This design was run with a modified .lib file in place of the original IHP SG13G2 PDK's. Gate delays, capacitances and power were changed (see the excerpt below), so these are not the results of the original IHP SG13G2. The PDK's .lef, .gds and wire RC files are unchanged.

File: src/rtl/tff_bank_sched.sv
// tff_bank_sched: a WIDTH-bit toggle flip-flop bank shared by two round-robin
// requesters. Each accepted request walks the bank to its target word, flipping
// at most MAX_TOG bits per clock, and signals completion with a one-cycle done.
//
// Handshake: a requester's word is taken when its valid and ready are both high
// at a rising clock edge. Ready is only ever offered in IDLE, and only to the
// arbitration winner. Valid may be raised or dropped at any time; the word is
// sampled at the accepting edge only, and later changes are ignored.
module tff_bank_sched #(
    parameter int WIDTH   = 8,
    parameter int MAX_TOG = 2
) (
    input  logic             clk,
    input  logic             rst,
    input  logic             a_valid,
    output logic             a_ready,
    input  logic [WIDTH-1:0] a_d,
    input  logic             b_valid,
    output logic             b_ready,
    input  logic [WIDTH-1:0] b_d,
    output logic [WIDTH-1:0] q,
    output logic [WIDTH-1:0] t,
    output logic             busy,
    output logic             owner_b,
    output logic             done
);

    typedef enum logic {IDLE = 1'b0, UPDATE = 1'b1} state_t;

    state_t           state;
    state_t           state_next;
    logic [WIDTH-1:0] target;
    logic             last_b;
    logic [WIDTH-1:0] pend;
    logic [WIDTH-1:0] t_step;
    logic             acc_a;
    logic             acc_b;
    logic             accept;
    logic [WIDTH-1:0] win_d;
    logic             last_step;

    assign pend      = target ^ q;
    assign acc_a     = a_valid & a_ready;
    assign acc_b     = b_valid & b_ready;
    assign accept    = acc_a | acc_b;
    assign win_d     = acc_b ? b_d : a_d;
    assign last_step = ((pend ^ t_step) == '0);

    // Pick the lowest-indexed set bits of the pending difference, up to MAX_TOG.
    always_comb begin
        int cnt;
        t_step = '0;
        cnt    = 0;
        for (int i = 0; i < WIDTH; i++) begin
            if (pend[i] && (cnt < MAX_TOG)) begin
                t_step[i] = 1'b1;
                cnt       = cnt + 1;
            end
        end
    end

    // State register.
    always_ff @(posedge clk) begin
        if (rst) state <= IDLE;
        else     state <= state_next;
    end

    // Next-state: leave IDLE only for real work, return once the last bits flip.
    always_comb begin
        state_next = state;
        case (state)
            IDLE:    if (accept && ((win_d ^ q) != '0)) state_next = UPDATE;
            UPDATE:  if (last_step) state_next = IDLE;
            default: state_next = IDLE;
        endcase
    end

    // Outputs: round-robin grant in IDLE (A by default when nobody asks), toggles in UPDATE.
    always_comb begin
        a_ready = 1'b0;
        b_ready = 1'b0;
        t       = '0;
        busy    = 1'b0;
        case (state)
            IDLE: begin
                a_ready = ~b_valid | (a_valid & last_b);
                b_ready = b_valid & (~a_valid | ~last_b);
            end
            UPDATE: begin
                t    = t_step;
                busy = 1'b1;
            end
            default: ;
        endcase
    end

    // Bank, captured request, ownership and the done pulse.
    always_ff @(posedge clk) begin
        if (rst) begin
            q       <= '0;
            target  <= '0;
            owner_b <= 1'b0;
            last_b  <= 1'b1;
            done    <= 1'b0;
        end else begin
            q    <= q ^ t;
            done <= 1'b0;
            if (state == IDLE && accept) begin
                target  <= win_d;
                owner_b <= acc_b;
                last_b  <= acc_b;
                done    <= ((win_d ^ q) == '0);
            end else if (state == UPDATE && last_step) begin
                done <= 1'b1;
            end
        end
    end

endmodule

File: config.mk
export PLATFORM = ihp-sg13g2
export DESIGN_NAME = tff_bank_sched
export DESIGN_NICKNAME = d
export VERILOG_FILES = /design/src/rtl/tff_bank_sched.sv
export SDC_FILE = /design/constraint.sdc
export NUM_CORES = 1
export LEC_CHECK = 0
export ABC_AREA = 1
export ABC_CLOCK_PERIOD_IN_PS = 2300
export CORE_MARGIN = 20
export CORE_UTILIZATION = 60
export DETAILED_ROUTE_END_ITERATION = 7
export DONT_BUFFER_PORTS = 1
export LIB_FILES = /design/modified/sg13g2_stdcell_typ_1p20V_25C.lib
export PLACE_DENSITY = 0.78
export SYNTH_ARGS = -nofsm -noshare
export SYNTH_HDL_FRONTEND = slang
export SYNTH_SLANG_ARGS = --single-unit
File: constraint.sdc
create_clock -name clk -period 2.3 [get_ports clk]
set_clock_uncertainty 0.05 [all_clocks]
set_input_delay 0.46 -clock clk [delete_from_list [all_inputs] [get_ports clk]]
set_output_delay 0.46 -clock clk [all_outputs]
set_load 0.1 [all_outputs]
File: ihp-sg13g2_excerpts/config.mk
# Some lines of ihp-sg13g2/config.mk
# The design's config.mk overrides what is set with ?=.
export DONT_USE_CELLS += \
sg13g2_lgcp_1 \
sg13g2_sighold \
sg13g2_slgcp_1 \
sg13g2_dfrbp_2
export MIN_ROUTING_LAYER    ?= Metal2
export MAX_ROUTING_LAYER    ?= Metal5
File: ihp-sg13g2_excerpts/tech.lef
# Some lines of ihp-sg13g2/lef/sg13g2_tech.lef
LAYER Metal1
  TYPE ROUTING ;
  DIRECTION HORIZONTAL ;
  PITCH 0.42 ;
  WIDTH 0.16 ;
END Metal1
LAYER Metal2
  TYPE ROUTING ;
  DIRECTION VERTICAL ;
  PITCH 0.48 ;
  WIDTH 0.20 ;
END Metal2
LAYER Metal3
  TYPE ROUTING ;
  DIRECTION HORIZONTAL ;
  PITCH 0.42 ;
  WIDTH 0.20 ;
END Metal3
LAYER Metal4
  TYPE ROUTING ;
  DIRECTION VERTICAL ;
  PITCH 0.48 ;
  WIDTH 0.20 ;
END Metal4
LAYER Metal5
  TYPE ROUTING ;
  DIRECTION HORIZONTAL ;
  PITCH 0.42 ;
  WIDTH 0.20 ;
END Metal5
# Some lines of ihp-sg13g2/lef/sg13g2_stdcell.lef
SITE CoreSite
  CLASS CORE ;
  SIZE 0.48 BY 3.78 ;
END CoreSite
File: ihp-sg13g2_excerpts/setRC.tcl
# Some lines of ihp-sg13g2/setRC.tcl
# kohm/um and pF/um, for estimates until the routed wires are extracted.
set_layer_rc -layer Metal2 -resistance 2.53519E-03 -capacitance 1.69121E-04
set_layer_rc -layer Metal3 -resistance 1.54329E-03 -capacitance 1.82832E-04
set_layer_rc -layer Metal4 -resistance 6.31424E-04 -capacitance 1.66454E-04
set_layer_rc -layer Metal5 -resistance 6.84051E-04 -capacitance 8.57431E-05
set_wire_rc -signal -resistance 2.07259E-03 -capacitance 1.73072E-04
set_wire_rc -clock -resistance 2.48603E-03 -capacitance 1.44812E-04
File: ihp-sg13g2_excerpts/modified/cells.lib
/* Modified .lib (not the original IHP SG13G2 values) */
/* Excerpt of the modified library that the flow read. Cells: for some kinds of gate, the type with
   the most instances after synthesis of run 1. It also covers part of the worst setup path after
   synthesis of run 1. Delay tables are given for some arcs of that path, cut to the rows and
   columns near its slews and loads. Where several tables fit an arc's edges, the slowest sets its
   delay; tables that set no delay on this path are left out. Further tables are examples, with
   their first few index points only. Everything else is left out. */
/* /design/modified/sg13g2_stdcell_typ_1p20V_25C.lib (modified) */
library (sg13g2_stdcell_typ_1p20V_25C) {
  delay_model : table_lookup;
  capacitive_load_unit (1,pf);
  leakage_power_unit : "1pW";
  time_unit : "1ns";
  voltage_unit : "1V";
  nom_voltage : 1.2;
  power_lut_template (POWER_7x7ds1) {
    variable_1 : input_transition_time;
    variable_2 : total_output_net_capacitance;
  }
  lu_table_template (TIMING_DELAY_7x7ds1) {
    variable_1 : input_net_transition;
    variable_2 : total_output_net_capacitance;
  }
  power_lut_template (passive_POWER_7x1ds1) {
    variable_1 : input_transition_time;
  }
  cell (sg13g2_a21oi_1) {
    area : 9.072;
    cell_leakage_power : 80.1339;
    pin (Y) {
      direction : "output";
      function : "!((A1*A2)+B1)";
      internal_power () {
        related_pin : "B1";
        rise_power (POWER_7x7ds1) {
          index_1 ("0.0186, 0.0966, 0.174");
          index_2 ("0.001, 0.0234");
          values ( \
            "0.0020284, 0.00243311", \
            "0.00197463, 0.00220801", \
            "0.00211392, 0.00213877" \
          );
        }
      }
    }
    pin (A1) {
      direction : "input";
      capacitance : 0.00229058;
    }
    pin (A2) {
      direction : "input";
      capacitance : 0.00231761;
    }
    pin (B1) {
      direction : "input";
      capacitance : 0.0021875;
    }
  }
  cell (sg13g2_a21oi_2) {
    area : 14.5152;
    pin (Y) {
      direction : "output";
      function : "!((A1*A2)+B1)";
      timing () {
        related_pin : "B1";
        timing_sense : negative_unate;
        timing_type : combinational;
        when : "(A1 * !A2)";
        cell_rise (TIMING_DELAY_7x7ds1) {
          index_1 ("0.174, 0.3294, 0.6408");
          index_2 ("0.001, 0.0468");
          values ( \
            "0.118507, 0.359649", \
            "0.14852, 0.446596", \
            "0.189374, 0.579589" \
          );
        }
      }
    }
    pin (A1) {
      direction : "input";
      capacitance : 0.00441791;
    }
    pin (A2) {
      direction : "input";
      capacitance : 0.00462101;
    }
    pin (B1) {
      direction : "input";
      capacitance : 0.00428648;
    }
  }
  cell (sg13g2_buf_16) {
    area : 45.36;
    cell_leakage_power : 775.818;
    pin (X) {
      direction : "output";
      function : "A";
      timing () {
        related_pin : "A";
        timing_sense : positive_unate;
        timing_type : combinational;
        cell_rise (TIMING_DELAY_7x7ds1) {
          index_1 ("0.0186, 0.0966, 0.174");
          index_2 ("0.001, 0.3744");
          values ( \
            "0.0845141, 0.196212", \
            "0.141351, 0.254852", \
            "0.178219, 0.294764" \
          );
        }
      }
    }
    pin (A) {
      direction : "input";
      capacitance : 0.0119349;
    }
  }
  cell (sg13g2_dfrbpq_1) {
    area : 48.9888;
    cell_leakage_power : 449.254;
    pin (Q) {
      direction : "output";
      function : "IQ";
      timing () {
        related_pin : "CLK";
        timing_sense : non_unate;
        timing_type : rising_edge;
        cell_rise (TIMING_DELAY_7x7ds1) {
          index_1 ("0.0186, 0.0966, 0.174");
          index_2 ("0.108, 0.18");
          values ( \
            "0.752869, 1.08151", \
            "0.815541, 1.14439", \
            "0.857597, 1.18632" \
          );
        }
      }
    }
    pin (CLK) {
      direction : "input";
      capacitance : 0.0026035;
      internal_power () {
        rise_power (passive_POWER_7x1ds1) {
          index_1 ("0.0186, 0.0966, 0.174");
          values ( \
            "0.00916884, 0.00884821, 0.00887013" \
          );
        }
      }
    }
    pin (D) {
      direction : "input";
      capacitance : 0.00133444;
    }
    pin (RESET_B) {
      direction : "input";
      capacitance : 0.00478146;
    }
    ff (IQ,IQN) {
      clear : "RESET_B'";
      clocked_on : "CLK";
      next_state : "D";
    }
  }
  cell (sg13g2_inv_1) {
    area : 5.4432;
    cell_leakage_power : 48.5125;
    pin (Y) {
      direction : "output";
      function : "!(A)";
      timing () {
        related_pin : "A";
        timing_sense : negative_unate;
        timing_type : combinational;
        cell_rise (TIMING_DELAY_7x7ds1) {
          index_1 ("0.0966, 0.174");
          index_2 ("0.0648, 0.108, 0.18");
          values ( \
            "0.368366, 0.548806, 0.850957", \
            "0.431789, 0.612841, 0.913428" \
          );
        }
      }
    }
    pin (A) {
      direction : "input";
      capacitance : 0.0030395;
    }
  }
  cell (sg13g2_nand2_1) {
    area : 7.2576;
    cell_leakage_power : 42.2477;
    pin (Y) {
      direction : "output";
      function : "!(A*B)";
      timing () {
        related_pin : "A";
        timing_sense : negative_unate;
        timing_type : combinational;
        cell_rise (TIMING_DELAY_7x7ds1) {
          index_1 ("0.0186, 0.0966");
          index_2 ("0.001, 0.0234");
          values ( \
            "0.0297606, 0.113787", \
            "0.0572543, 0.169662" \
          );
        }
      }
      internal_power () {
        related_pin : "B";
        rise_power (POWER_7x7ds1) {
          index_1 ("0.0186, 0.0966, 0.174");
          index_2 ("0.001, 0.0234");
          values ( \
            "0.00220587, 0.00237271", \
            "0.00203336, 0.00221878", \
            "0.00216492, 0.00214904" \
          );
        }
      }
    }
    pin (A) {
      direction : "input";
      capacitance : 0.00294365;
    }
    pin (B) {
      direction : "input";
      capacitance : 0.00303768;
    }
  }
  cell (sg13g2_nand3_1) {
    area : 9.072;
    pin (Y) {
      direction : "output";
      function : "!(A*B*C)";
      timing () {
        related_pin : "A";
        timing_sense : negative_unate;
        timing_type : combinational;
        cell_rise (TIMING_DELAY_7x7ds1) {
          index_1 ("0.0966, 0.174");
          index_2 ("0.001, 0.0234");
          values ( \
            "0.0645754, 0.173402", \
            "0.0799657, 0.218145" \
          );
        }
        cell_fall (TIMING_DELAY_7x7ds1) {
          index_1 ("0.0186, 0.0966, 0.174, 0.3294, 0.6408");
          index_2 ("0.001, 0.0234");
          values ( \
            "0.0575478, 0.236118", \
            "0.090941, 0.284376", \
            "0.112179, 0.330551", \
            "0.141671, 0.407681", \
            "0.184511, 0.526213" \
          );
        }
      }
    }
    pin (A) {
      direction : "input";
      capacitance : 0.00293737;
    }
    pin (B) {
      direction : "input";
      capacitance : 0.00306968;
    }
    pin (C) {
      direction : "input";
      capacitance : 0.00303875;
    }
  }
  cell (sg13g2_nor2_1) {
    area : 7.2576;
    cell_leakage_power : 44.7787;
    pin (Y) {
      direction : "output";
      function : "!(A+B)";
      timing () {
        related_pin : "A";
        timing_sense : negative_unate;
        timing_type : combinational;
        cell_rise (TIMING_DELAY_7x7ds1) {
          index_1 ("0.0186, 0.0966, 0.174");
          index_2 ("0.001, 0.0234, 0.039");
          values ( \
            "0.0817984, 0.337188, 0.512257", \
            "0.127941, 0.397878, 0.573536", \
            "0.153013, 0.450832, 0.628731" \
          );
        }
      }
    }
    pin (A) {
      direction : "input";
      capacitance : 0.00252376;
    }
    pin (B) {
      direction : "input";
      capacitance : 0.00242282;
    }
  }
  cell (sg13g2_o21ai_1) {
    area : 9.072;
    cell_leakage_power : 70.9184;
    pin (Y) {
      direction : "output";
      function : "!((A1+A2)*B1)";
      timing () {
        related_pin : "A1";
        timing_sense : negative_unate;
        timing_type : combinational;
        cell_rise (TIMING_DELAY_7x7ds1) {
          index_1 ("0.0186, 0.0966, 0.174");
          index_2 ("0.001, 0.0234, 0.039");
          values ( \
            "0.124325, 0.415946, 0.61563", \
            "0.177348, 0.47622, 0.67643", \
            "0.211824, 0.527803, 0.728746" \
          );
        }
      }
    }
    pin (A1) {
      direction : "input";
      capacitance : 0.00357384;
    }
    pin (A2) {
      direction : "input";
      capacitance : 0.00354104;
    }
    pin (B1) {
      direction : "input";
      capacitance : 0.00340221;
    }
  }
  cell (sg13g2_or2_1) {
    area : 9.072;
    cell_leakage_power : 80.4265;
    pin (X) {
      direction : "output";
      function : "(A+B)";
      timing () {
        related_pin : "A";
        timing_sense : positive_unate;
        timing_type : combinational;
        cell_rise (TIMING_DELAY_7x7ds1) {
          index_1 ("0.0186, 0.0966, 0.174");
          index_2 ("0.001, 0.0234, 0.039");
          values ( \
            "0.0721494, 0.156596, 0.212191", \
            "0.119719, 0.204836, 0.260498", \
            "0.150396, 0.236626, 0.292236" \
          );
        }
      }
    }
    pin (A) {
      direction : "input";
      capacitance : 0.00244406;
    }
    pin (B) {
      direction : "input";
      capacitance : 0.00227415;
    }
  }
  cell (sg13g2_tiehi) {
    area : 7.2576;
    cell_leakage_power : 36.001;
    pin (L_HI) {
      direction : "output";
      function : "1";
    }
  }
  cell (sg13g2_xor2_1) {
    area : 14.5152;
    cell_leakage_power : 114.587;
    pin (X) {
      direction : "output";
      function : "(A^B)";
      timing () {
        related_pin : "A";
        timing_sense : positive_unate;
        timing_type : combinational;
        when : "!B";
        cell_rise (TIMING_DELAY_7x7ds1) {
          index_1 ("0.3294, 0.6408, 1.263, 2.5074");
          index_2 ("0.001, 0.0234");
          values ( \
            "0.286161, 0.50753", \
            "0.374333, 0.598579", \
            "0.493085, 0.727217", \
            "0.651217, 0.909028" \
          );
        }
      }
    }
    pin (A) {
      direction : "input";
      capacitance : 0.00459622;
    }
    pin (B) {
      direction : "input";
      capacitance : 0.00410849;
    }
  }
}
(results with the modified .lib)
[Cells and area after synthesis of run 1, for the excerpt's cell types]
Instances and area
  nand2_1: number 46, area 333.8 µm²
  a21oi_1: number 25, area 226.8 µm²
  inv_1: number 24, area 130.6 µm²
  o21ai_1: number 23, area 208.7 µm²
  dfrbpq_1: number 20, area 979.8 µm²
  xor2_1: number 9, area 130.6 µm²
  nand3_1: number 9, area 81.6 µm²
  nor2_1: number 4, area 29.0 µm²
  a21oi_2: number 3, area 43.5 µm²
  buf_16: number 2, area 90.7 µm²
  or2_1: number 1, area 9.1 µm²
  tiehi: number 1, area 7.3 µm²
  other types (8): number 24, area 272.2 µm²
  total: number 191, area 2543.8 µm²

[Slew, load and delay along the worst setup path after synthesis of run 1]
OpenSTA, ideal clock, no wires.
Launch
  path type: register to output
  launch clock arrival: 0.0000 ns
Arcs
  dfrbpq_1: pins CLK to Q, edges rise to rise, input transition 0.0000 ns, output load 0.1130 pF, cell delay 0.7606 ns, output arrival 0.7606 ns
  xor2_1: pins A to X, edges rise to rise, input transition 0.7627 ns, output load 0.0149 pF, cell delay 0.5382 ns, output arrival 1.2988 ns
  nand2_1: pins B to Y, edges rise to fall, input transition 0.3979 ns, output load 0.0087 pF, cell delay 0.2036 ns, output arrival 1.5024 ns
  nand3_1: pins A to Y, edges fall to rise, input transition 0.1410 ns, output load 0.0062 pF, cell delay 0.1029 ns, output arrival 1.6052 ns
  nand2_1: pins B to Y, edges rise to fall, input transition 0.1361 ns, output load 0.0058 pF, cell delay 0.1199 ns, output arrival 1.7251 ns
  nand2_1: pins A to Y, edges fall to rise, input transition 0.0762 ns, output load 0.0060 pF, cell delay 0.0733 ns, output arrival 1.7984 ns
  nand3_1: pins A to Y, edges rise to fall, input transition 0.1105 ns, output load 0.0128 pF, cell delay 0.1989 ns, output arrival 1.9973 ns
  a21oi_2: pins B1 to Y, edges fall to rise, input transition 0.1802 ns, output load 0.0180 pF, cell delay 0.2101 ns, output arrival 2.2075 ns
  nand3_1: pins A to Y, edges rise to fall, input transition 0.2058 ns, output load 0.0030 pF, cell delay 0.1384 ns, output arrival 2.3459 ns
  inv_1: pins A to Y, edges fall to rise, input transition 0.1059 ns, output load 0.1000 pF, cell delay 0.5231 ns, output arrival 2.8690 ns
At the end point
  arrival: 2.8690 ns
  required time: 1.7900 ns
  setup slack: -1.0790 ns

(results with the modified .lib)
==> run summary, run 1 <==
Row cnt - 16
TritonCTS Buffers - 5
Post-DP HPWL - 4.54 mm
Hold_buf cts - 0
CTS root buffer - buf_2
Area of the mapped netlist - 2540 sq um
Number of I/O pins - 41
Worst_ep grt - t[7]
#FFs+latches synth - 20
Outcome - aborted with a tool error
Placed insts - 259
Antenna violations before repair - 0
I/O Buffers - 0
Effective utilization at floorplan - 64.9%
H-tree Lvls - 2
Synth cell types - 20
Mean Syn Cell Area - 13.3 sq um
Die Y - 105 um
DP Worst Slack - -0.253 ns
Placed cell area - 3010 sq um
Largest net degree at the start of global routing - 9
Worst-case clock buffer depth - 2
Die width - 105 um
Worst EP Category - output port
Post-Synthesis Cells - 191
Final Wtd Congestion - 0.509
Error msg - [ERROR DPL-0033] detailed placement checks failed during check placement.
Sequential share of the synthesized area - 38.5%
Failed at - global routing (5_1_grt)
Yosys warns - 1
TritonCTS Sinks - 20
==> synthesized netlist by cell type <==
cell	count	area share (%)
nand2_2	1	0.43
nand3_1	9	3.2
or2_1	1	0.36
inv_8	1	0.71
buf_1	1	0.29
tiehi	1	0.29
nand2_1	46	13
buf_4	2	1.1
inv_1	24	5.1
nor2_2	2	0.86
a21oi_2	3	1.7
dfrbpq_1	20	39
nor2_1	4	1.1
xnor2_1	5	2.9
a21oi_1	25	8.9
a21o_1	1	0.50
o21ai_1	23	8.2
xor2_1	9	5.1
nand2b_1	11	3.9
buf_16	2	3.6
==> through the flow <==
stage	TNS (ns)	hold slack [ns]
2_1_floorplan	-1.77	0.413
3_3_place_gp	-0.183	0.448
3_5_place_dp	-0.997	0.462
4_1_cts	-1.68	0.176
==> kinds of logic after synthesis <==
| family | Yosys count | share of synthesized area [%] |
|---|---|---|
| xor gates and xnor gates | 14 | 7.99 |
| and+or+nand+nor | 74 | 23.0 |
| AOI/OAI and AO/OA | 52 | 19.3 |
| other | 1 | 0.285 |
| DFF | 20 | 38.5 |
| buffers and inverters | 30 | 10.8 |
==> repair_timing <==
action                                  4_1_cts
endpoints found under the setup margin       11
pin swaps                                    14
endpoints found under the hold margin         0
setup buffers                                47
resized for setup                            36
==> inputs of run 2 (changes only) <==
--- a/config.mk
+++ b/config.mk
@@ -7,12 +7,12 @@
 export LEC_CHECK = 0
 export ABC_AREA = 1
 export ABC_CLOCK_PERIOD_IN_PS = 2300
-export CORE_MARGIN = 20
-export CORE_UTILIZATION = 60
+export CORE_AREA = 20 20 111 114
 export DETAILED_ROUTE_END_ITERATION = 7
+export DIE_AREA = 0 0 131 134
 export DONT_BUFFER_PORTS = 1
 export LIB_FILES = /design/modified/sg13g2_stdcell_typ_1p20V_25C.lib
-export PLACE_DENSITY = 0.78
+export PLACE_DENSITY_LB_ADDON = 0.15
 export SYNTH_ARGS = -nofsm -noshare
 export SYNTH_HDL_FRONTEND = slang
 export SYNTH_SLANG_ARGS = --single-unit
(results with the modified .lib)
==> run 2 against run 1 <==
Net effect: the flow now finishes, with violations (negative setup slack); area after synthesis unchanged; synthesized cell count stayed put.
==> run summary, run 2 <==
CP most frequent cell - nand2_2
Die width - 131 um (was 105 um)
Total Power - 1440 uW
Hold Path Depth - 1
Cell Pwr Density - 399 nW/um^2
Setup violations, final - 8
Clock slew at reported path FFs - 0.07 ns
Final Wtd Congestion - 0.486 (was 0.509)
Most frequent cells in the layout - buf_1 (81), nand2_1 (27), a21oi_1 (23), o21ai_1 (23)
Reg2reg start - state$_SDFF_PP0_
R2r setup slk - -0.05 ns
Drt wl/cell - 19.7 um
DR iter-0 viols - 62
Combinational share of power - 52.2%
1st-pass router iterations - 4
Antenna violations before repair - 0
NetSw - 574 uW
Worst hold path class - in -> reg
Startpoint types - register
Regs by FF count - q x8, target x8
Post-synth top area share - 38.5% (unchanged)
#FFs+latches synth - 20 (unchanged)
Sw Ratio - 39.7%
Largest net degree at the start of global routing - 9
Fin crit period - 2.73 ns
Clock network fraction of total power - 13.9%
Post-route insts no fill - 309
Tcrit/Tclk final - 119%
VDD IR max - 2.39 mV
Most common cell after layout, fill and taps aside - buf_1
Placed insts - 278 (was 259)
Area of the mapped netlist - 2540 sq um (unchanged)
Antenna Nets Post-Route - 0
Layout area overhead - 42.2%
Max-slew violation count - 0
Final Util - 44.0%
Effective utilization at floorplan - 30.9% (was 64.9%)
Row cnt - 24 (was 16)
CTS tree - built
Worst slew pin tran - 0.760 ns
Failing checks - negative setup slack
Vias in the first global route - 1573
Congestion Overflow GR - 0
Endpoint, Worst Hold - q[7]$_SDFF_PP0_
Most frequent cell after synthesis - nand2_1 (unchanged)
Number of I/O pins - 41 (unchanged)
Cell taking the most area after synthesis - dfrbpq_1 (unchanged)
Max FO, Critical Path - 4
Main synth FF type - dfrbpq_1 (unchanged)
Nets - 329
Clock Latency Late Sink - 0.30 ns
Vias - 1500
Max Cap Viol - 0
All-layer global routing usage - 5.02%
First-pass GRT wire length - 9.55 mm
Post-DP HPWL - 4.76 mm (was 4.54 mm)
Post-synth top cells - nand2_1 (46), a21oi_1 (25), inv_1 (24) (unchanged)
Sequential power share - 34.0%
WP data required - 1.79 ns
DRC Markers - 0
DIE AREA - 17600 sq um
Post-Synthesis Cells - 191 (unchanged)
Slowest CP cell - dfrbpq_2
Drt total wl - 6.10 mm
Crit end category - primary output
Critical-path cell list - buf_2 -> nand2_1 -> nand2_1 -> nand2_2 -> buf_2 -> nand3_1 -> nand2_2 -> nand2_2 -> nand3_1 -> a21oi_2 -> buf_2 -> nand2_2 -> inv_8
Worst path max stage delay - 0.36 ns
Yosys warns - 1 (unchanged)
Core area - 8230 sq um
Vias per inst - 4.85
CTS root buffer - buf_4 (was buf_2)
DP Worst Slack - -0.205 ns (was -0.253 ns)
Reg2reg end - target[6]$_SDFFE_PP0P_
Share of cells above drive strength 1 - 23.9%
Max-fanout violation count - 0
WHS - 0.180 ns
Pint - 871 uW
FMAX - 366 MHz
Sequential share of the synthesized area - 38.5% (unchanged)
Ant diodes - 0
Die Y - 134 um (was 105 um)
Hold_buf cts - 0 (unchanged)
Worst Setup Path Type - reg -> out
RSZ-0062 raised after global routing - yes
Tap cells - 0
TritonCTS Buffers - 5 (unchanged)
Top post-synthesis cells by area - dfrbpq_1 (39%), nand2_1 (13%), a21oi_1 (8.9%) (unchanged)
Worst-case clock buffer depth - 2 (unchanged)
Crit path DAT - 2.22 ns
Outcome - finished, violations left (was aborted with a tool error)
I/O Buffers - 0 (unchanged)
TritonCTS Sinks - 20 (unchanged)
Final hold viol count - 0
Reg2reg path depth - 13
Hold Crit Start - rst
Static leakage - 0.187 uW
Synth cell types - 20 (unchanged)
Slew margin rel. - 69.7%
Worst setup margin - -0.432 ns
Mean Syn Cell Area - 13.3 sq um (unchanged)
H-tree Lvls - 2 (unchanged)
run 2: critical path, delay by kind of cell, from the launching register on:
family	cells	cell delay, ns
compound gates	1	0.15
flops	1	0.36
buf+inv	4	0.62
simple gates	8	0.80
run 2: layout make-up:
cell class / count / area (sq um)
timing repair buffer: 97 / 791
tie: 20 / 145
multi-input combinational: 140 / 1370
fill: 563 / 4610
inverter: 25 / 230
sequential: 20 / 992
clock buffer: 7 / 87.1
run 2: how the worst max path moves through the flow:
stage / startpoint / slack (ns) / end
detailed placement: target[1]$_SDFFE_PP0P_ / -0.21 / t[7]
global route: target[2]$_SDFFE_PP0P_ / -0.65 / t[6]
global placement: target[1]$_SDFFE_PP0P_ / -0.17 / t[7]
floorplan: q[2]$_SDFF_PP0_ / -0.52 / t[7]
finish: q[0]$_SDFF_PP0_ / -0.43 / t[6]
CTS: q[0]$_SDFF_PP0_ / -0.44 / t[7]
run 2: logic make-up (layout without fill, tap and decap cells):
group | Yosys count | count (layout) | share of synthesized area [%]
AOI/OAI and AO/OA | 52 | 52 | 19.3
xor gates and xnor gates | 14 | 14 | 7.99
buffers and inverters | 30 | 129 | 10.8
and+or+nand+nor | 74 | 74 | 23.0
other | 1 | 20 | 0.285
DFF | 20 | 20 | 38.5
run 2: power groups by stage:
| stage | combinational (uW) | clock (uW) | sequential, uW |
|---|---|---|---|
| floorplan | 377 | 0 | 580 |
| global placement | 625 | 0 | 496 |
| detailed placement | 625 | 0 | 497 |
| CTS | 714 | 208 | 491 |
| global route | 821 | 221 | 496 |
| finish | 754 | 201 | 491 |
run 2: repair_timing:
item | CTS | global route
pin swaps | 14 | 8
endpoints found under the setup margin | 10 | 14
setup buffers | 18 | 9
gates resized for setup | 37 | 13
run 2: routing by layer:
| layer | vias to the layer above | global-route usage, % | wire length [um] |
|---|---|---|---|
| Metal1 | 845 | - | - |
| Metal2 | 635 | 13.6 | 3510 |
| Metal3 | 20 | 7.37 | 2480 |
| Metal4 | 0 | 0 | 113 |
| Metal5 | - | 0 | 0 |
run 2: metrics by stage:
| stage | setup TNS, ns | cell area, sq um |
|---|---|---|
| finish | -1.61 | 3620 |
| detailed placement | -0.770 | 3150 |
| global placement | -0.583 | 3150 |
| floorplan | -1.77 | 2730 |
| global route | -4.15 | 3620 |
| CTS | -1.43 | 3500 |
Note: power is estimated with default switching activity, not from simulation.
==> inputs of run 3 (changes only) <==
--- a/config.mk
+++ b/config.mk
@@ -7,9 +7,9 @@
 export LEC_CHECK = 0
 export ABC_AREA = 1
 export ABC_CLOCK_PERIOD_IN_PS = 2300
-export CORE_AREA = 20 20 111 114
+export CORE_AREA = 25 25 116 119
 export DETAILED_ROUTE_END_ITERATION = 7
-export DIE_AREA = 0 0 131 134
+export DIE_AREA = 0 0 141 144
 export DONT_BUFFER_PORTS = 1
 export LIB_FILES = /design/modified/sg13g2_stdcell_typ_1p20V_25C.lib
 export PLACE_DENSITY_LB_ADDON = 0.15
(results with the modified .lib)
==> run 3 against run 2 <==
Net effect: the flow still finishes with violations (negative setup slack); cell count grew 0.65%; flip-flop and latch count is the same; register-to-register slack lost 0.08 ns; final area grew 2.8%; hold slack gained 0.0058 ns; sequential share of layout area shrank 0.75 points; combinational power grew 5.2%; die area grew 16%; clock power shrank 3%; global-route usage shrank 0.69 points; critical path type unchanged; largest power group unchanged; highest routed layer unchanged.
==> run summary, run 3 (synthesized netlist as in run 2, its figures left out) <==
First-pass GRT wire length - 9.75 mm (was 9.55 mm)
Post-DP HPWL - 4.82 mm (was 4.76 mm)
Tcrit/Tclk final - 117% (was 119%)
Worst hold path class - in -> reg (unchanged)
Crit path DAT - 2.19 ns (was 2.22 ns)
Most frequent cells in the layout - buf_1 (83), nand2_2 (30), o21ai_1 (23) (was buf_1 (81), nand2_1 (27), a21oi_1 (23), o21ai_1 (23))
Congestion Overflow GR - 0 (unchanged)
Final hold viol count - 0 (unchanged)
CTS root buffer - buf_4 (unchanged)
Worst-case clock buffer depth - 2 (unchanged)
Nets - 331 (was 329)
Antenna violations before repair - 0 (unchanged)
Static leakage - 0.183 uW (was 0.187 uW)
I/O Buffers - 0 (unchanged)
Metal4 routed WL - 113 um (unchanged)
Final Util - 45.4% (was 44.0%)
FMAX - 370 MHz (was 366 MHz)
Die Y - 144 um (was 134 um)
Slew margin rel. - 70.3% (was 69.7%)
Antenna Nets Post-Route - 0 (unchanged)
VDD IR max - 6.44 mV (was 2.39 mV)
Cell Pwr Density - 398 nW/um^2 (was 399 nW/um^2)
Vias - 1499 (was 1500)
Drt total wl - 6.28 mm (was 6.10 mm)
CTS tree - built (unchanged)
Post-route insts no fill - 311 (was 309)
Max FO, Critical Path - 5 (was 4)
Highest routed layer - Metal4 (unchanged)
TritonCTS Sinks - 20 (unchanged)
Tap cells - 0 (unchanged)
TritonCTS Buffers - 5 (unchanged)
Effective utilization at floorplan - 31.1% (was 30.9%)
Clock slew at reported path FFs - 0.07 ns (about the same)
Total Power - 1480 uW (was 1440 uW)
WP data required - 1.79 ns (about the same)
Setup violations, final - 9 (was 8)
H-tree Lvls - 2 (unchanged)
Failing checks - negative setup slack (unchanged)
Share of cells above drive strength 1 - 27.7% (was 23.9%)
Layout area overhead - 46.2% (was 42.2%)
Vias per inst - 4.82 (was 4.85)
All-layer global routing usage - 4.33% (was 5.02%)
1st-pass router iterations - 4 (unchanged)
Clock Latency Late Sink - 0.29 ns (was 0.30 ns)
Row cnt - 24 (unchanged)
Largest net degree at the start of global routing - 9 (unchanged)
Most common cell after layout, fill and taps aside - buf_1 (unchanged)
DR iter-0 viols - 55 (was 62)
Worst slew pin tran - 0.745 ns (was 0.760 ns)
Metal3 wire len - 2.61 mm (was 2.48 mm)
Ant diodes - 0 (unchanged)
RSZ-0062 raised after global routing - yes (unchanged)
Startpoint types - register (unchanged)
DIE AREA - 20300 sq um (was 17600 sq um)
Final Wtd Congestion - 0.492 (was 0.486)
Regs by FF count - q x8, target x8 (unchanged)
Core area - 8190 sq um (was 8230 sq um)
Drt wl/cell - 20.2 um (was 19.7 um)
Max-slew violation count - 0 (unchanged)
Placed insts - 277 (was 278)
Outcome - finished, violations left (unchanged)
Crit end category - primary output (unchanged)
Worst Setup Path Type - reg -> out (unchanged)
Worst setup margin - -0.400 ns (was -0.432 ns)
Fin crit period - 2.70 ns (was 2.73 ns)
DRC Markers - 0 (unchanged)
DRT Metal2 WL - 3.56 mm (was 3.51 mm)
Max Cap Viol - 0 (unchanged)
Vias in the first global route - 1576 (was 1573)
Number of I/O pins - 41 (unchanged)
Die width - 141 um (was 131 um)
Max-fanout violation count - 0 (unchanged)
## run 3: cell types whose count changed in the layout (fill, tap and decap cells not counted), sizes merged
| cell | previous run | this run |
|---|---|---|
| buf | 104 | 106 |
## run 3: critical path, stage by stage (launching register included)
cell and delay [ns]:
dfrbpq_2 0.39, nand2_1 0.12, nand2_2 0.08, nand2_2 0.10
nand2_2 0.10, nand2_2 0.10, a21oi_2 0.16, nand2b_1 0.12
inv_1 0.07, nand3_1 0.10, nand2_1 0.10, nand3_1 0.21
inv_4 0.26
## run 3: stage by stage
stage          hold slack [ns]  setup WS [ns]  area [sq um]  TNS (ns)
6_report                 0.186         -0.400          3720     -1.63
5_1_grt                  0.161         -0.589          3720     -3.47
4_1_cts                  0.178         -0.373          3600     -2.30
3_5_place_dp             0.465         -0.229          3150    -0.909
3_3_place_gp             0.468         -0.223          3150    -0.669
2_1_floorplan            0.413         -0.521          2730     -1.77
## run 3: layout make-up
cell class / count / area (sq um)
multi-input combinational: 140 / 1420
clock buffer: 7 / 87.1
timing repair buffer: 99 / 842
tie: 20 / 145
fill: 553 / 4470
sequential: 20 / 992
inverter: 25 / 234
## run 3: where the power goes
part / switching (uW) / internal, uW
combinational: 464 / 330
clock: 75.3 / 120
sequential: 45.2 / 448
## run 3: routing by layer
metal / vias to the layer above / track usage [%]
Metal3: 23 / 6.74
Metal4: 0 / 0
Metal1: 852 / -
Metal5: - / 0
Metal2: 624 / 11.0
## run 3: path summary, 6_finish.rpt
path,startpoint,end,slack (ns),cells after the start
worst max register to register,q[0]$_SDFF_PP0_,done$_SDFF_PP0_,-0.13,16
worst min-delay path,rst,q[7]$_SDFF_PP0_,0.19,1
worst min register to register,target[6]$_SDFFE_PP0P_,q[6]$_SDFF_PP0_,0.49,2
worst max-delay path,q[0]$_SDFF_PP0_,t[7],-0.40,12
## run 3: what timing repair did
| action | 4_1_cts | 5_1_grt |
|---|---|---|
| gates resized for setup | 44 | 24 |
| setup buffers | 32 | 10 |
| hold buffers | 0 | 0 |
| endpoints found under the setup margin | 8 | 12 |
| pin swaps | 16 | 20 |
==> inputs of run 4 (changes only) <==
--- a/config.mk
+++ b/config.mk
@@ -11,6 +11,7 @@
 export DETAILED_ROUTE_END_ITERATION = 7
 export DIE_AREA = 0 0 141 144
 export DONT_BUFFER_PORTS = 1
+export GPL_TIMING_DRIVEN = 0
 export LIB_FILES = /design/modified/sg13g2_stdcell_typ_1p20V_25C.lib
 export PLACE_DENSITY_LB_ADDON = 0.15
 export SYNTH_ARGS = -nofsm -noshare
(results with the modified .lib)
==> run 4 against run 3 <==
Net effect: the run still ends with negative setup slack unresolved; final area up 0.29%; setup slack lost 0.50 ns; count of clock-buffer cells in the layout is 1 higher; clock power grew 4%; hold slack about the same; wire length grew 9.7%; cell count fell by 14%; sequential power is 19% higher; non-clock buffer count decreased by 44; register-to-register slack lost 0.68 ns; largest cell class unchanged.
==> run summary, run 4 (synthesized netlist as in run 2, its figures left out) <==
Metal4 global-route usage - 0.133% (was 0%)
Worst-case clock buffer depth - 2 (unchanged)
DR iter-0 viols - 42 (was 55)
TritonCTS Sinks - 20 (unchanged)
Congestion Overflow GR - 0 (unchanged)
DP Worst Slack - -1.90 ns (was -0.229 ns)
CTS root buffer - buf_4 (unchanged)
Worst slew pin tran - 0.875 ns (was 0.745 ns)
Fin crit period - 3.20 ns (was 2.70 ns)
Cell Pwr Density - 408 nW/um^2 (was 398 nW/um^2)
Clock network fraction of total power - 13.3% (was 13.2%)
Max Cap Viol - 0 (unchanged)
Tcrit/Tclk final - 139% (was 117%)
Antenna violations before repair - 0 (unchanged)
FMAX - 313 MHz (was 370 MHz)
Crit path DAT - 2.69 ns (was 2.19 ns)
Final Wtd Congestion - 0.491 (was 0.492)
Post-route insts no fill - 268 (was 311)
Share of cells above drive strength 1 - 32.1% (was 27.7%)
Grt Metal2 use - 11.5% (was 11.0%)
Regs by FF count - q x8, target x8 (unchanged)
TritonCTS Buffers - 5 (unchanged)
VDD IR max - 5.29 mV (was 6.44 mV)
Setup violations, final - 17 (was 9)
Slew margin rel. - 65.1% (was 70.3%)
NetSw - 592 uW (was 584 uW)
Die Y - 144 um (unchanged)
Placed cell area - 2770 sq um (was 3150 sq um)
Largest net degree at the start of global routing - 9 (unchanged)
Max FO, Critical Path - 4 (was 5)
1st-pass router iterations - 4 (unchanged)
Final std cell area, no fill - 3730 sq um (was 3720 sq um)
Most frequent cells in the layout - buf_1 (35), nand2_2 (24), nand2_1 (23), o21ai_1 (23), tiehi (20) (was buf_1 (83), nand2_2 (30), o21ai_1 (23))
Ant diodes - 0 (unchanged)
Sum Neg Setup Slack - -7.48 ns (was -1.63 ns)
GR peak layer - Metal2 (unchanged)
Nets - 287 (was 331)
Post-DP HPWL - 4.88 mm (was 4.82 mm)
Sw Ratio - 38.9% (was 39.4%)
Placed insts - 215 (was 277)
Drt wl/cell - 25.7 um (was 20.2 um)
Tap cells - 0 (unchanged)
Antenna Nets Post-Route - 0 (unchanged)
DIE AREA - 20300 sq um (unchanged)
I/O Buffers - 0 (unchanged)
Vias per inst - 5.15 (was 4.82)
DRC Markers - 0 (unchanged)
Crit end category - primary output (unchanged)
Clock slew at reported path FFs - 0.07 ns (about the same)
Effective utilization at floorplan - 31.1% (unchanged)
Layout area overhead - 46.6% (was 46.2%)
Sequential power share - 38.5% (was 33.3%)
Worst Setup Path Type - reg -> out (unchanged)
Most common cell after layout, fill and taps aside - buf_1 (unchanged)
Final hold viol count - 0 (unchanged)
Max-fanout violation count - 0 (unchanged)
Outcome - finished, violations left (unchanged)
Worst setup margin - -0.897 ns (was -0.400 ns)
Row cnt - 24 (unchanged)
Vias in the first global route - 1400 (was 1576)
Core area - 8190 sq um (unchanged)
Clock Latency Late Sink - 0.29 ns (about the same)
All-layer global routing usage - 4.61% (was 4.33%)
RSZ-0062 raised after global routing - yes (unchanged)
Startpoint types - register (unchanged)
Number of I/O pins - 41 (unchanged)
Combinational share of power - 48.1% (was 53.5%)
Vias - 1380 (was 1499)
CTS tree - built (unchanged)
First-pass GRT wire length - 9.85 mm (was 9.75 mm)
Die width - 141 um (unchanged)
Static leakage - 0.190 uW (was 0.183 uW)
H-tree Lvls - 2 (unchanged)
WP data required - 1.79 ns (about the same)
Failing checks - negative setup slack (unchanged)
Max-slew violation count - 0 (unchanged)
Pint - 928 uW (was 898 uW)
Drt total wl - 6.89 mm (was 6.28 mm)
Metal3 global-route usage - 7.24% (was 6.74%)
Total Power - 1520 uW (was 1480 uW)
Worst hold path class - in -> reg (unchanged)
run 4: path summary, 6_finish.rpt:
path | from | end | slack, ns | cells after the start
setup / recovery | q[2]$_SDFF_PP0_ | t[7] | -0.90 | 10
hold / removal | rst | q[7]$_SDFF_PP0_ | 0.19 | 1
setup reg to reg | state$_SDFF_PP0_ | state$_SDFF_PP0_ | -0.81 | 14
hold reg to reg | last_b$_SDFFE_PP1P_ | last_b$_SDFFE_PP1P_ | 0.47 | 2
run 4: critical path, stage by stage, from the launching register on:
cell and delay [ns]:
dfrbpq_2 0.60, xor2_1 0.33, buf_2 0.22, nand2_2 0.11, nand3_1 0.11, nand2_2 0.13, nand2_2 0.07, nand3_1 0.17
a21oi_2 0.16, nand3_1 0.22, inv_4 0.27
run 4: power groups by stage:
stage | clock (uW) | sequential [uW] | combinational (uW)
after floorplan | 0 | 580 | 377
after global placement | 0 | 592 | 449
after detailed placement | 0 | 593 | 457
after CTS | 212 | 587 | 646
after global routing | 229 | 594 | 790
final | 203 | 586 | 732
run 4: metrics by stage:
| stage | hold WS (ns) | util, % |
|---|---|---|
| finish | 0.186 | 45.6 |
| global route | 0.147 | 45.6 |
| CTS | 0.177 | 42.5 |
| detailed placement | 0.457 | 33.8 |
| global placement | 0.435 | 33.4 |
| floorplan | 0.413 | - |
run 4: cell type report:
cell class	count	area (sq um)
inverter	25	270
timing repair buffer	50	671
buffer	5	152
multi-input combinational	140	1410
tie	20	145
clock buffer	8	94.3
fill	527	4460
sequential	20	989
run 4: what timing repair did:
| item | CTS | global route |
|---|---|---|
| setup buffers | 37 | 19 |
| setup endpoints to repair | 26 | 25 |
| hold buffers | 0 | 0 |
| hold endpoints to repair | 0 | 0 |
| pin swaps | 21 | 24 |
| resized for setup | 59 | 42 |
run 4: routing by layer:
layer   vias to the layer above  routed length [um]
Metal3                       18                2840
Metal4                        0                 106
Metal2                      604                3950
Metal1                      758                   -
Metal5                        -                   0
